<file path="src/rtl/comp_pipe_if.sv">
// Operand/result handshake bundle for comp_pipe, plus the counter clear and readback.
interface comp_pipe_if #(
  parameter int WIDTH = 8,
  parameter int CNT_W = 16
);
  logic             in_valid;
  logic             in_ready;
  logic [WIDTH-1:0] a;
  logic [WIDTH-1:0] b;
  logic             signed_mode;
  logic             out_valid;
  logic             out_ready;
  logic             y_lt;
  logic             y_eq;
  logic             y_gt;
  logic             clr_cnt;
  logic [CNT_W-1:0] cnt_lt;
  logic [CNT_W-1:0] cnt_eq;
  logic [CNT_W-1:0] cnt_gt;

  // Comparator side
  modport slave (
    input  in_valid, a, b, signed_mode, out_ready, clr_cnt,
    output in_ready, out_valid, y_lt, y_eq, y_gt, cnt_lt, cnt_eq, cnt_gt
  );

  // Source/consumer side
  modport master (
    output in_valid, a, b, signed_mode, out_ready, clr_cnt,
    input  in_ready, out_valid, y_lt, y_eq, y_gt, cnt_lt, cnt_eq, cnt_gt
  );
endinterface

</file>
<file path="src/rtl/comp_pipe.sv">
// Two-stage pipelined magnitude comparator (unsigned or signed per transaction)
// with valid/ready flow control and saturating per-outcome delivery counters.
module comp_pipe #(
  parameter int WIDTH = 8,
  parameter int CNT_W = 16
) (
  input  logic     clk,
  input  logic     rst,
  comp_pipe_if.slave bus
);

  localparam logic [CNT_W-1:0] CNT_ONE = {{(CNT_W-1){1'b0}}, 1'b1};
  localparam logic [CNT_W-1:0] CNT_MAX = '1;

  logic             r_s1_valid;
  logic [WIDTH-1:0] r_a;
  logic [WIDTH-1:0] r_b;
  logic             r_mode;
  logic             r_s2_valid;
  logic             r_lt;
  logic             r_eq;
  logic             r_gt;
  logic [CNT_W-1:0] r_cnt_lt;
  logic [CNT_W-1:0] r_cnt_eq;
  logic [CNT_W-1:0] r_cnt_gt;

  logic             w_s2_adv;
  logic             w_s1_adv;
  logic             w_out_xfer;
  logic [WIDTH-1:0] w_a_key;
  logic [WIDTH-1:0] w_b_key;

  assign w_s2_adv = !r_s2_valid || bus.out_ready;
  assign w_s1_adv = !r_s1_valid || w_s2_adv;

  // Handshake outputs are forced low during reset so nothing is accepted or
  // delivered (and no counter moves) in a reset cycle.
  assign bus.in_ready  = w_s1_adv && !rst;
  assign bus.out_valid = r_s2_valid && !rst;
  assign w_out_xfer    = bus.out_valid && bus.out_ready;

  // Flipping the MSB maps two's-complement order onto unsigned order.
  assign w_a_key = r_a ^ {r_mode, {(WIDTH-1){1'b0}}};
  assign w_b_key = r_b ^ {r_mode, {(WIDTH-1){1'b0}}};

  // Stage 1: capture operands and mode on an input transfer; hold when stalled.
  always_ff @(posedge clk) begin
    if (rst) begin
      r_s1_valid <= 1'b0;
    end else if (w_s1_adv) begin
      r_s1_valid <= bus.in_valid;
      if (bus.in_valid) begin
        r_a    <= bus.a;
        r_b    <= bus.b;
        r_mode <= bus.signed_mode;
      end
    end
  end

  // Stage 2: register one-hot flags; a bubble only clears valid, flags keep last value.
  always_ff @(posedge clk) begin
    if (rst) begin
      r_s2_valid <= 1'b0;
      r_lt       <= 1'b0;
      r_eq       <= 1'b0;
      r_gt       <= 1'b0;
    end else if (w_s2_adv) begin
      r_s2_valid <= r_s1_valid;
      if (r_s1_valid) begin
        r_lt <= (w_a_key <  w_b_key);
        r_eq <= (w_a_key == w_b_key);
        r_gt <= (w_a_key >  w_b_key);
      end
    end
  end

  // Outcome counters: bump on delivered results, saturate, clear has priority.
  always_ff @(posedge clk) begin
    if (rst || bus.clr_cnt) begin
      r_cnt_lt <= '0;
      r_cnt_eq <= '0;
      r_cnt_gt <= '0;
    end else if (w_out_xfer) begin
      if (r_lt && r_cnt_lt != CNT_MAX) r_cnt_lt <= r_cnt_lt + CNT_ONE;
      if (r_eq && r_cnt_eq != CNT_MAX) r_cnt_eq <= r_cnt_eq + CNT_ONE;
      if (r_gt && r_cnt_gt != CNT_MAX) r_cnt_gt <= r_cnt_gt + CNT_ONE;
    end
  end

  assign bus.y_lt   = r_lt;
  assign bus.y_eq   = r_eq;
  assign bus.y_gt   = r_gt;
  assign bus.cnt_lt = r_cnt_lt;
  assign bus.cnt_eq = r_cnt_eq;
  assign bus.cnt_gt = r_cnt_gt;

endmodule

</file>
<file path="src/flat_wrapper.sv">
// flat-port wrapper written by rule: the top's interface ports become plain ports
module comp_pipe_flat 
#(
  parameter int WIDTH = 8,
  parameter int CNT_W = 16
)
  (clk, rst, bus_in_valid, bus_a, bus_b, bus_signed_mode, bus_out_ready, bus_clr_cnt, bus_in_ready, bus_out_valid, bus_y_lt, bus_y_eq, bus_y_gt, bus_cnt_lt, bus_cnt_eq, bus_cnt_gt);
  comp_pipe_if #(.WIDTH(WIDTH), .CNT_W(CNT_W)) bus_i ();
  input  logic clk;
  input  logic rst;
  input wire logic [$bits(bus_i.in_valid)-1:0] bus_in_valid;
  input wire logic [$bits(bus_i.a)-1:0] bus_a;
  input wire logic [$bits(bus_i.b)-1:0] bus_b;
  input wire logic [$bits(bus_i.signed_mode)-1:0] bus_signed_mode;
  input wire logic [$bits(bus_i.out_ready)-1:0] bus_out_ready;
  input wire logic [$bits(bus_i.clr_cnt)-1:0] bus_clr_cnt;
  output wire logic [$bits(bus_i.in_ready)-1:0] bus_in_ready;
  output wire logic [$bits(bus_i.out_valid)-1:0] bus_out_valid;
  output wire logic [$bits(bus_i.y_lt)-1:0] bus_y_lt;
  output wire logic [$bits(bus_i.y_eq)-1:0] bus_y_eq;
  output wire logic [$bits(bus_i.y_gt)-1:0] bus_y_gt;
  output wire logic [$bits(bus_i.cnt_lt)-1:0] bus_cnt_lt;
  output wire logic [$bits(bus_i.cnt_eq)-1:0] bus_cnt_eq;
  output wire logic [$bits(bus_i.cnt_gt)-1:0] bus_cnt_gt;
  assign bus_i.in_valid = bus_in_valid;
  assign bus_i.a = bus_a;
  assign bus_i.b = bus_b;
  assign bus_i.signed_mode = bus_signed_mode;
  assign bus_i.out_ready = bus_out_ready;
  assign bus_i.clr_cnt = bus_clr_cnt;
  assign bus_in_ready = bus_i.in_ready;
  assign bus_out_valid = bus_i.out_valid;
  assign bus_y_lt = bus_i.y_lt;
  assign bus_y_eq = bus_i.y_eq;
  assign bus_y_gt = bus_i.y_gt;
  assign bus_cnt_lt = bus_i.cnt_lt;
  assign bus_cnt_eq = bus_i.cnt_eq;
  assign bus_cnt_gt = bus_i.cnt_gt;
  comp_pipe #(.WIDTH(WIDTH), .CNT_W(CNT_W)) u_core (.clk(clk), .rst(rst), .bus(bus_i));
endmodule
</file>
<file path="config.mk">
export PLATFORM = ihp-sg13g2
export DESIGN_NAME = comp_pipe_flat
export DESIGN_NICKNAME = d
export VERILOG_FILES = /design/src/rtl/comp_pipe_if.sv /design/src/rtl/comp_pipe.sv /design/src/flat_wrapper.sv
export SDC_FILE = /design/constraint.sdc
export NUM_CORES = 1
export LEC_CHECK = 0
export BUFFER_PORTS_ARGS = -buffer_cell sg13g2_buf_2
export CORE_ASPECT_RATIO = 1.75
export CORE_MARGIN = 20
export CORE_UTILIZATION = 35
export DETAILED_ROUTE_END_ITERATION = 8
export GPL_TIMING_DRIVEN = 0
export PLACE_DENSITY = 0.54
export SLEW_MARGIN = 10
export SYNTH_ARGS = -nofsm -noshare
export SYNTH_HDL_FRONTEND = slang
export SYNTH_SLANG_ARGS = --single-unit
</file>
<file path="constraint.sdc">
create_clock -name clk -period 1.4 [get_ports clk]
set_input_delay 0.21 -clock clk [delete_from_list [all_inputs] [get_ports clk]]
set_output_delay 0.21 -clock clk [all_outputs]
set_load 0.01 [all_outputs]
</file>
==> summary.md, run 1 <==
| Metric | Value |
|---|---|
| XOR/XNOR share of the synthesized area | `8.82%` |
| P_leak | `0.615 uW` |
| Yosys cell types | `31` |
| TritonRoute pass-1 iters | `4` |
| First-pass GRT wire length | `18.2 mm` |
| DRT Metal2 WL | `7.22 mm` |
| Setup WS pre-CTS | `-197 ps` |
| Final Total Pwr | `5550 uW` |
| IO Count | `75` |
| Nets | `562` |
| Crit Path Max Fanout | `6` |
| Mux cell area share after synthesis | `4.93%` |
| Syn avg cell area | `17.8 sq um` |
| Detail Route Antenna Nets | `0` |
| Die W | `141 um` |
| Full die area | `30600 sq um` |
| Yosys reg bits | `70` |
| Largest net degree at the start of global routing | `17` |
| Inserted Diodes | `0` |
| Area Growth Syn to Fin | `35.3%` |
| DRT iter0 DRCs | `95` |
| # Taps | `0` |
| Area of the multi-input gates | `2630 sq um` |
| Status | `finished, violations left` |
| Max-Cap Viols | `0` |
| CTS tree | `done` |
| Core area | `17500 sq um` |
| Worst slew margin | `89.4%` |
| Ys flop type | `dfrbpq_1` |
| Mapped Cells | `351` |
| Initial antenna violation count | `0` |
| Clk sinks | `70` |
| Register area | `3430 sq um` |
| CTS Root Cell | `buf_8` |
| Layout cell share with drive strength beyond 1 | `19.2%` |
| CTS H-tree depth | `4` |
| Fin util | `48.3%` |
| Vias | `2730` |
| VDD IR max | `21.8 mV` |
| Gr usage total | `5.57%` |
| Synth Warn # | `1` |
| WS Path Type | `reg2reg` |
| Max-fanout violation count | `1` |
| # setup viols final | `0` |
| Placed cell count | `501` |
| Final min period | `1340 ps` |
| Final Wtd Congestion | `0.519` |
| Reg clk slew, reported paths | `30 ps` |
| Post-DP HPWL | `9.49 mm` |
| Pwr/cell area | `655 nW/um^2` |
| Worst Path Arrival | `1500 ps` |
| Slew Viols, Final | `0` |
| Vias per inst | `4.98` |
| Post-synthesis sequential area ratio | `54.8%` |
| Drt wl/cell | `21.8 um` |
| Failing checks | `max-fanout violations` |
| Placement Rows | `46` |
| WL Metal3 | `4.69 mm` |
| Fin crit share | `95.5%` |
| Die span in y | `217 um` |
| Min setup slack post-route | `63.5 ps` |
| Initial core utilization | `35.7%` |
| Final Hold Viols | `0` |
| CTS Buffer Depth | `2` |
| Slew @ Worst Pin | `265 ps` |
| Simple-gate portion of the synthesized area | `23.3%` |
| Post-synthesis compound-gate area fraction | `4.84%` |
| Largest family of logic cells by synthesized area | `simple AND/OR/NAND/NOR gates` |
| Fmax | `0.748 GHz` |
| Total Wirelength | `12.0 mm` |
| Fillers | `1028` |
| Worst min path class | `in2reg` |
| WL Metal4 | `55 um` |
| Input/output buffers | `74` |
| Skew-Pair Late Insertion Delay | `290 ps` |
| Congestion Overflow GR | `0` |
| Synth Cell Area | `6260 sq um` |
| Num CTS Buffers | `17` |
| Hold Slack | `94.8 ps` |
| Startpoint types | `flip-flop` |
| Worst EP required | `1560 ps` |
| DRC | `0` |
| Hold Buf Count CTS | `0` |
| Worst Clk Skew | `4.74 ps` |
| Filler-free cell count of the finished design | `548` |
| Number of global-route vias before repair | `2725` |
| Crit end category | `flip-flop` |
## stage by stage
stage / area, sq um / TNS (ps)
4_1_cts: 8310 / 0
2_1_floorplan: 6760 / 0
3_5_place_dp: 7480 / -5980
6_report: 8460 / 0
3_3_place_gp: 7430 / -66.5
5_1_grt: 8460 / -25.1
## Yosys cell counts, types with 2 or more instances
master | count | area share [%]
inv_1 | 23 | 2.0
nor4_1 | 6 | 1.0
nand2b_1 | 10 | 1.5
xnor2_1 | 21 | 4.9
or2_1 | 5 | 0.73
nand3b_1 | 2 | 0.41
nor3_1 | 11 | 1.6
nor3_2 | 2 | 0.52
nor4_2 | 2 | 0.70
nor2b_1 | 8 | 1.2
o21ai_1 | 10 | 1.5
a221oi_1 | 3 | 0.70
or4_1 | 3 | 0.70
buf_1 | 7 | 0.81
and2_1 | 3 | 0.44
nor2_1 | 55 | 6.4
and4_1 | 2 | 0.46
xor2_1 | 17 | 3.9
or3_1 | 2 | 0.41
mux2_1 | 17 | 4.9
dfrbpq_1 | 70 | 55
a21oi_1 | 16 | 2.3
nand3_1 | 16 | 2.3
nand2_1 | 19 | 2.2
nand4_1 | 15 | 2.6
## state kept, by name (all words and copies together) (netlist names)
name,cells
u_core.r_mode,1
u_core.bus.cnt_gt,16
u_core.r_s2_valid,1
u_core.bus.cnt_eq,16
u_core.bus.y_gt,1
u_core.r_a,8
u_core.bus.y_lt,1
u_core.bus.y_eq,1
u_core.r_s1_valid,1
u_core.bus.cnt_lt,16
u_core.r_b,8
## worst max-delay path, cell delays in order (launching register included)
cell	delay (ps)
dfrbpq_1	210
nand4_1	120
buf_2	110
or4_1	240
nor4_2	270
and4_1	220
nor3_1	30
## where the power goes
part | internal [uW] | total, uW | switching, uW
Clock | 1730 | 2440 | 712
Combinational | 131 | 251 | 120
Sequential | 2800 | 2850 | 49.3
Total | 4660 | 5550 | 882
## cells by family (layout without fill, tap and decap cells)
group / Yosys count / after routing
compound gates: 31 / 31
buf+inv: 32 / 160
mux: 17 / 17
other cells: 1 / 70
xor+xnor: 38 / 38
simple gates: 162 / 162
flops: 70 / 70
## worst paths after layout
check                     endpoint            startpoint  slack [ps]  depth (start not counted)
max          u_core.bus.cnt_lt[14]  u_core.bus.cnt_lt[2]          60                          6
max reg2reg  u_core.bus.cnt_lt[14]  u_core.bus.cnt_lt[2]          60                          6
min reg2reg   u_core.bus.cnt_eq[4]  u_core.bus.cnt_eq[4]         300                          2
min              u_core.r_s1_valid          bus_in_valid          90                          3
## layer usage
| metal | GRT usage (%) | part of all wire (%) |
|---|---|---|
| Metal4 | 0 | 0.46 |
| Metal2 | 15.2 | 60 |
| Metal3 | 7.89 | 39 |
| Metal5 | 0 | 0 |
## final cells by class
class | count | share of cell area [%]
tie | 70 | 6.00
clock buffer | 17 | 8.85
buffer | 9 | 0.986
timing repair buffer | 101 | 10.4
sequential | 70 | 40.5
clock inverter | 10 | 0.643
inverter | 23 | 1.48
multi-input combinational | 248 | 31.1
## timing repair
item	in CTS	in global routing
setup buffers	2	18
pin swaps	1	15
resized for setup	1	4
setup endpoints to repair	3	33
## cells in the final DEF (no fill, tap or decap), drive strengths merged
master | synthesis | layout
and4 | 2 | 2
buf | 9 | 127
dfrbpq | 70 | 70
tiehi | 1 | 70
xor2 | 17 | 17
nand3b | 2 | 2
nor2b | 8 | 8
inv | 23 | 33
and2 | 3 | 3
a22oi | 1 | 1
or3 | 2 | 2
nor4 | 8 | 8
or2 | 5 | 5
nand3 | 16 | 16
nor3 | 13 | 13
nand2 | 19 | 19
a21oi | 16 | 16
xnor2 | 21 | 21
nand4 | 15 | 15
mux2 | 17 | 17
nand2b | 10 | 10
nor2 | 56 | 56
a21o | 1 | 1
or4 | 3 | 3
o21ai | 10 | 10
a221oi | 3 | 3
(Power assumes the default switching activity.)
==> run 2, diff against run 1 <==
==> constraint.sdc (replaced) <==
create_clock -name clk -period 1.5 [get_ports clk]
set_input_delay 0.225 -clock clk [delete_from_list [all_inputs] [get_ports clk]]
set_output_delay 0.225 -clock clk [all_outputs]
set_load 0.01 [all_outputs]
==> run 2 against run 1 <==
The flow still finishes with violations (max-fanout violations). Sequential share of layout area grew 0.52 points. Final cell count shrank 2.2%. Sequential power shrank 7%. Critical path type unchanged. Critical endpoint is now u_core.bus.cnt_lt[11]. Largest power group unchanged.
==> summary.md, run 2 (synthesis gave the netlist of run 1 again) <==
| Metric | Value |
|---|---|
| Total Wirelength | `11.9 mm (-0.94%)` |
| Post-DP HPWL | `9.49 mm (unchanged)` |
| CTS H-tree depth | `4 (unchanged)` |
| Setup WS pre-CTS | `-112 ps (+85.0 ps)` |
| Top delay family on crit path | `simple AND/OR/NAND/NOR gates` |
| R2R setup slack | `140 ps (+80 ps)` |
| Input/output buffers | `74 (unchanged)` |
| Worst Path Arrival | `1530 ps (+30 ps)` |
| Detail Route Antenna Nets | `0 (unchanged)` |
| Congestion Overflow GR | `0 (unchanged)` |
| Slowest cell on the critical path | `or4_1` |
| Number of global-route vias before repair | `2715 (-0.37%)` |
| Crit Path Max Fanout | `6 (unchanged)` |
| Initial antenna violation count | `0 (unchanged)` |
| CP Cell Sequence | `nand4_1, buf_2, or4_1, nor3_2, nand4_1, xor2_1, nor2_1` |
| Failing checks | `max-fanout violations` |
| # setup viols final | `0 (unchanged)` |
| CTS Root Cell | `buf_8` |
| Largest net degree at the start of global routing | `17 (unchanged)` |
| Hold Buf Count CTS | `0 (unchanged)` |
| # Taps | `0 (unchanged)` |
| Layout cell share with drive strength beyond 1 | `18.7% (-0.50 points)` |
| Reg clk slew, reported paths | `30 ps (about the same)` |
| Commonest cells after routing, fill and taps aside | `76 x buf_2, 70 x dfrbpq_1, 70 x tiehi` |
| Startpoint types | `flip-flop` |
| Area Growth Syn to Fin | `33.5%` |
| Vias per inst | `5.03 (+0.93%)` |
| Clk sinks | `70 (unchanged)` |
| Max-Cap Viols | `0 (unchanged)` |
| Cell mode on critical path | `nand4_1` |
| RSZ-0062 raised after global routing | `false` |
| Inserted Diodes | `0 (unchanged)` |
| Final Hold Viols | `0 (unchanged)` |
| Worst Clk Skew | `4.64 ps (-0.0991 ps)` |
| Initial core utilization | `35.7% (unchanged)` |
| WS Path Type | `reg2reg` |
| Nets | `550 (-2.1%)` |
| Commonest non-fill, non-tap cell in the layout | `buf_2` |
| Full die area | `30600 sq um (unchanged)` |
| Num CTS Buffers | `17 (unchanged)` |
| Sequential Power Share | `51.4% (about the same)` |
| DRT iter0 DRCs | `88 (-7.4%)` |
| Min setup slack post-route | `139 ps (+75.2 ps)` |
| Worst EP required | `1670 ps (+110 ps)` |
| DRC | `0 (unchanged)` |
| Area of the multi-input gates | `2630 sq um (unchanged)` |
| Status | `finished, violations left` |
| Sw power | `828 uW (-6.1%)` |
| Max-fanout violation count | `1 (unchanged)` |
| Pwr/cell area | `620 nW/um^2 (-5.4%)` |
| Final min period | `1360 ps (+24.8 ps)` |
| CTS Buffer Depth | `2 (unchanged)` |
| Int Pwr | `4350 uW (-6.7%)` |
| Skew-Pair Late Insertion Delay | `290 ps (about the same)` |
| Logic gate share of total power | `4.5% (about the same)` |
| Core area | `17500 sq um (unchanged)` |
| IO Count | `75 (unchanged)` |
| Final Wtd Congestion | `0.519 (unchanged)` |
| CP peak stage delay | `240 ps (-30 ps)` |
| Slew @ Worst Pin | `332 ps (+66.6 ps)` |
| Gr usage total | `5.56% (-0.0099 points)` |
| Worst min path class | `in2reg` |
| Sw frac | `16.0% (+0.085 points)` |
| Die span in y | `217 um (unchanged)` |
| First-pass GRT wire length | `18.2 mm (-0.15%)` |
| Worst slew margin | `86.8% (-2.7 points)` |
| Fillers | `1030 (+0.19%)` |
| Clock power share | `44.1% (about the same)` |
| CTS tree | `done` |
| VDD IR max | `20.3 mV (-6.7%)` |
| Fin util | `47.7% (-0.63 points)` |
| Buffers & Inverters on Critical Path | `1 (unchanged)` |
| Fin crit share | `90.7% (-4.7 points)` |
| Die W | `141 um (unchanged)` |
| P_leak | `0.621 uW (+0.95%)` |
| Fmax | `0.735 GHz (-1.8%)` |
| Slew Viols, Final | `0 (unchanged)` |
| Vias | `2695 (-1.3%)` |
| TritonRoute pass-1 iters | `4 (unchanged)` |
| Crit end category | `flip-flop` |
| Placement Rows | `46 (unchanged)` |
| Drt wl/cell | `22.1 um (+1.3%)` |
| Hold Slack | `108 ps (+13.6 ps)` |
| Register area | `3430 sq um (about the same)` |
## run 2: cell types whose count changed in the layout (fill, tap and decap cells not counted), sizes merged
cell / delta
buf: -12
## run 2: repair_timing
action | 4_1_cts | 5_1_grt
setup buffers | 0 | 8
endpoints found under the setup margin | 0 | 8
gates resized for setup | 0 | 1
## run 2: tightest hold or removal path, stage by stage
cell     delay (ps)
buf_2            60
a21oi_1          50
nor2_1           30
## run 2: area by class of cell
cell class                 count  share of cell area [%]
multi-input combinational    248                    31.5
clock buffer                  17                    8.97
tie                           70                    6.08
buffer                         9                   0.891
clock inverter                10                   0.652
inverter                      23                    1.50
timing repair buffer          89                    9.36
sequential                    70                    41.1
## run 2: worst paths after layout
path / startpoint / to / depth (start not counted)
worst min-delay path: bus_in_valid / u_core.r_s1_valid / 3
worst max register to register: u_core.bus.cnt_lt[2] / u_core.bus.cnt_lt[11] / 7
worst max-delay path: u_core.bus.cnt_lt[2] / u_core.bus.cnt_lt[11] / 7
worst min register to register: u_core.bus.cnt_eq[4] / u_core.bus.cnt_eq[4] / 2
## run 2: per-stage QoR
step | TNS (ps) | power (uW) | instance area (sq um) | instances
finish | 0 | 5180 | 8350 | 536
global route | 0 | 5340 | 8350 | 536
CTS | 0 | 5230 | 8280 | 528
detailed placement | -2550 | 2920 | 7480 | 501
global placement | 0 | 2910 | 7430 | 494
floorplan | 0 | 2840 | 6760 | 420
## run 2: layer usage
layer / track usage, % / wire length (um)
Metal4: 0 / 63
Metal3: 7.88 / 4680
Metal5: 0 / 0
Metal2: 15.2 / 7110
## run 2: power by group through the flow
stage / Combinational, uW / Clock, uW / Sequential [uW]
2_1_floorplan: 169 / 0 / 2670
3_3_place_gp: 221 / 0 / 2690
3_5_place_dp: 233 / 0 / 2690
4_1_cts: 234 / 2330 / 2670
5_1_grt: 261 / 2410 / 2670
6_report: 232 / 2280 / 2660
==> run 3, diff against run 2 <==
--- a/config.mk
+++ b/config.mk
@@ -8,10 +8,10 @@
 export BUFFER_PORTS_ARGS = -buffer_cell sg13g2_buf_2
 export CORE_ASPECT_RATIO = 1.75
 export CORE_MARGIN = 20
-export CORE_UTILIZATION = 35
+export CORE_UTILIZATION = 59
 export DETAILED_ROUTE_END_ITERATION = 8
 export GPL_TIMING_DRIVEN = 0
-export PLACE_DENSITY = 0.54
+export PLACE_DENSITY = 0.86
 export SLEW_MARGIN = 10
 export SYNTH_ARGS = -nofsm -noshare
 export SYNTH_HDL_FRONTEND = slang
==> constraint.sdc (replaced) <==
create_clock -name clk -period 1.7 [get_ports clk]
set_input_delay 0.255 -clock clk [delete_from_list [all_inputs] [get_ports clk]]
set_output_delay 0.255 -clock clk [all_outputs]
set_load 0.01 [all_outputs]
==> run 3 against run 2 <==
The flow still finishes with violations (max-fanout violations). Routed wire length fell by 4.6%. Sequential cell count did not move. Clock power fell by 48%. Setup slack improved by 140 ps. Worst hold slack got worse by 8.4 ps. Die area fell by 32%. Critical path depth fell by 1. Sequential power fell by 12%. Power fell by 28%. Critical endpoint is now u_core.bus.cnt_eq[2]. Largest power group unchanged.
==> summary.md, run 3 (synthesis gave the netlist of run 1 again) <==
| Metric | Value |
|---|---|
| Startpoint types | `flip-flop` |
| Fmax | `0.705 GHz (-4.1%)` |
| Worst Path Arrival | `1630 ps (+100 ps)` |
| Nets | `542 (-1.5%)` |
| VDD IR max | `5.88 mV (-71%)` |
| Number of global-route vias before repair | `2788 (+2.7%)` |
| Slew Viols, Final | `0 (unchanged)` |
| Total Wirelength | `11.3 mm (-4.6%)` |
| Drt wl/cell | `21.4 um (-3.1%)` |
| Vias per inst | `5.33 (+5.9%)` |
| First-pass GRT wire length | `17.9 mm (-1.9%)` |
| Post CTS Setup Buffer Count | `0 (unchanged)` |
| Commonest non-fill, non-tap cell in the layout | `buf_2` |
| Worst EP required | `1910 ps (+240 ps)` |
| Worst Clk Skew | `4.18 ps (-0.464 ps)` |
| WS Path Type | `reg2reg` |
| Initial antenna violation count | `0 (unchanged)` |
| CP peak stage delay | `330 ps (+90 ps)` |
| Final Total Pwr | `3730 uW (-28%)` |
| Worst slew margin | `87.4% (+0.60 points)` |
| Placement Rows | `35 (-24%)` |
| Initial core utilization | `61.2% (+25 points)` |
| Core area | `10200 sq um (-42%)` |
| DRT iter0 DRCs | `118 (+34%)` |
| CTS H-tree depth | `4 (unchanged)` |
| Final Wtd Congestion | `0.525 (+1.2%)` |
| Area Growth Syn to Fin | `26.7%` |
| TritonRoute pass-1 iters | `4 (unchanged)` |
| Detail Route Antenna Nets | `0 (unchanged)` |
| IO Count | `75 (unchanged)` |
| # Taps | `0 (unchanged)` |
| RSZ-0062 raised after global routing | `false` |
| Die span in y | `176 um (-19%)` |
| CTS tree | `done` |
| CP Cell Sequence | `nand4_1, nor4_1, a21oi_1, nand3_1, xor2_1, nor2_1` |
| Hold Slack | `100 ps (-8.44 ps)` |
| Max-fanout violation count | `1 (unchanged)` |
| CTS Root Cell | `buf_4` |
| P_leak | `0.189 uW (-70%)` |
| DRC | `0 (unchanged)` |
| Crit end category | `flip-flop` |
| Register area | `3430 sq um (unchanged)` |
| Largest net degree at the start of global routing | `17 (unchanged)` |
| Input/output buffers | `74 (unchanged)` |
| Reg clk slew, reported paths | `30 ps (about the same)` |
| # setup viols final | `0 (unchanged)` |
| Final Hold Viols | `0 (unchanged)` |
| Slew @ Worst Pin | `317 ps (-15.2 ps)` |
| Max-Cap Viols | `0 (unchanged)` |
| Fin util | `77.5% (+30 points)` |
| Vias | `2812 (+4.3%)` |
| Worst min path class | `in2reg` |
| Skew-Pair Late Insertion Delay | `330 ps (+40 ps)` |
| Post-CTS sizing | `0 (unchanged)` |
| Layout cell share with drive strength beyond 1 | `18.6% (-0.096 points)` |
| Fin crit share | `83.5% (-7.3 points)` |
| Area of the multi-input gates | `2620 sq um (-0.41%)` |
| Hold Buf Count CTS | `0 (unchanged)` |
| Final min period | `1420 ps (+58.0 ps)` |
| Failing checks | `max-fanout violations` |
| Num CTS Buffers | `17 (unchanged)` |
| Die W | `118 um (-16%)` |
| Clk sinks | `70 (unchanged)` |
| Commonest cells after routing, fill and taps aside | `75 x buf_2, 70 x dfrbpq_1, 70 x tiehi` |
| Slowest cell on the critical path | `nor4_1` |
| Post-DP HPWL | `9.02 mm (-5.0%)` |
| Crit Path Max Fanout | `6 (unchanged)` |
| Status | `finished, violations left` |
| Fillers | `437 (-58%)` |
| Inserted Diodes | `0 (unchanged)` |
| Gr usage total | `7.95% (+2.4 points)` |
| Full die area | `20800 sq um (-32%)` |
| Congestion Overflow GR | `0 (unchanged)` |
| CTS Buffer Depth | `2 (unchanged)` |
| Setup TNS | `0 ps (unchanged)` |
| Pwr/cell area | `471 nW/um^2 (-24%)` |
[run 3: cell types whose count changed in the layout (fill, tap and decap cells not counted), sizes merged]
cell / change
buf: -8
[run 3: critical path, delay by kind of cell, from the launching register on]
kind / cells / cell delay, ps
DFF: 1 / 240
AOI/OAI and AO/OA: 1 / 210
and+or+nand+nor: 4 / 730
xor gates and xnor gates: 1 / 120
[run 3: metrics by stage]
stage	setup WS, ps	std cells	area, sq um
finish	281	528	7930
floorplan	414	420	6760
global route	160	528	7930
global placement	229	494	7430
CTS	301	528	7930
detailed placement	173	501	7480
[run 3: final timing paths]
kind | end | slack (ps) | start | depth (start not counted)
hold / removal | u_core.r_s1_valid | 100 | bus_in_valid | 3
setup reg to reg | u_core.bus.cnt_eq[2] | 280 | u_core.bus.cnt_eq[5] | 6
hold reg to reg | u_core.bus.cnt_eq[4] | 300 | u_core.bus.cnt_eq[4] | 2
setup / recovery | u_core.bus.cnt_eq[2] | 280 | u_core.bus.cnt_eq[5] | 6
[run 3: layer usage]
layer	routed length, um	up-vias	global-route usage (%)
Metal1	-	1523	-
Metal2	6880	1232	23.2
Metal3	4170	57	10.1
Metal4	260	0	0.160
Metal5	0	-	0
[run 3: power breakdown]
part	switching, uW	internal (uW)
Sequential	38.6	2310
Clock	454	726
Combinational	100	107
Total	592	3140
[run 3: final cells by class]
cell class                      count  share of cell area (%)
Timing Repair Buffer               81                    9.11
Buffer                              9                   0.939
Tie cell                           70                    6.41
Clock buffer                       17                    4.95
Multi-Input combinational cell    248                    33.1
Inverter                           23                    1.58
Clock inverter                     10                   0.687
Sequential cell                    70                    43.3
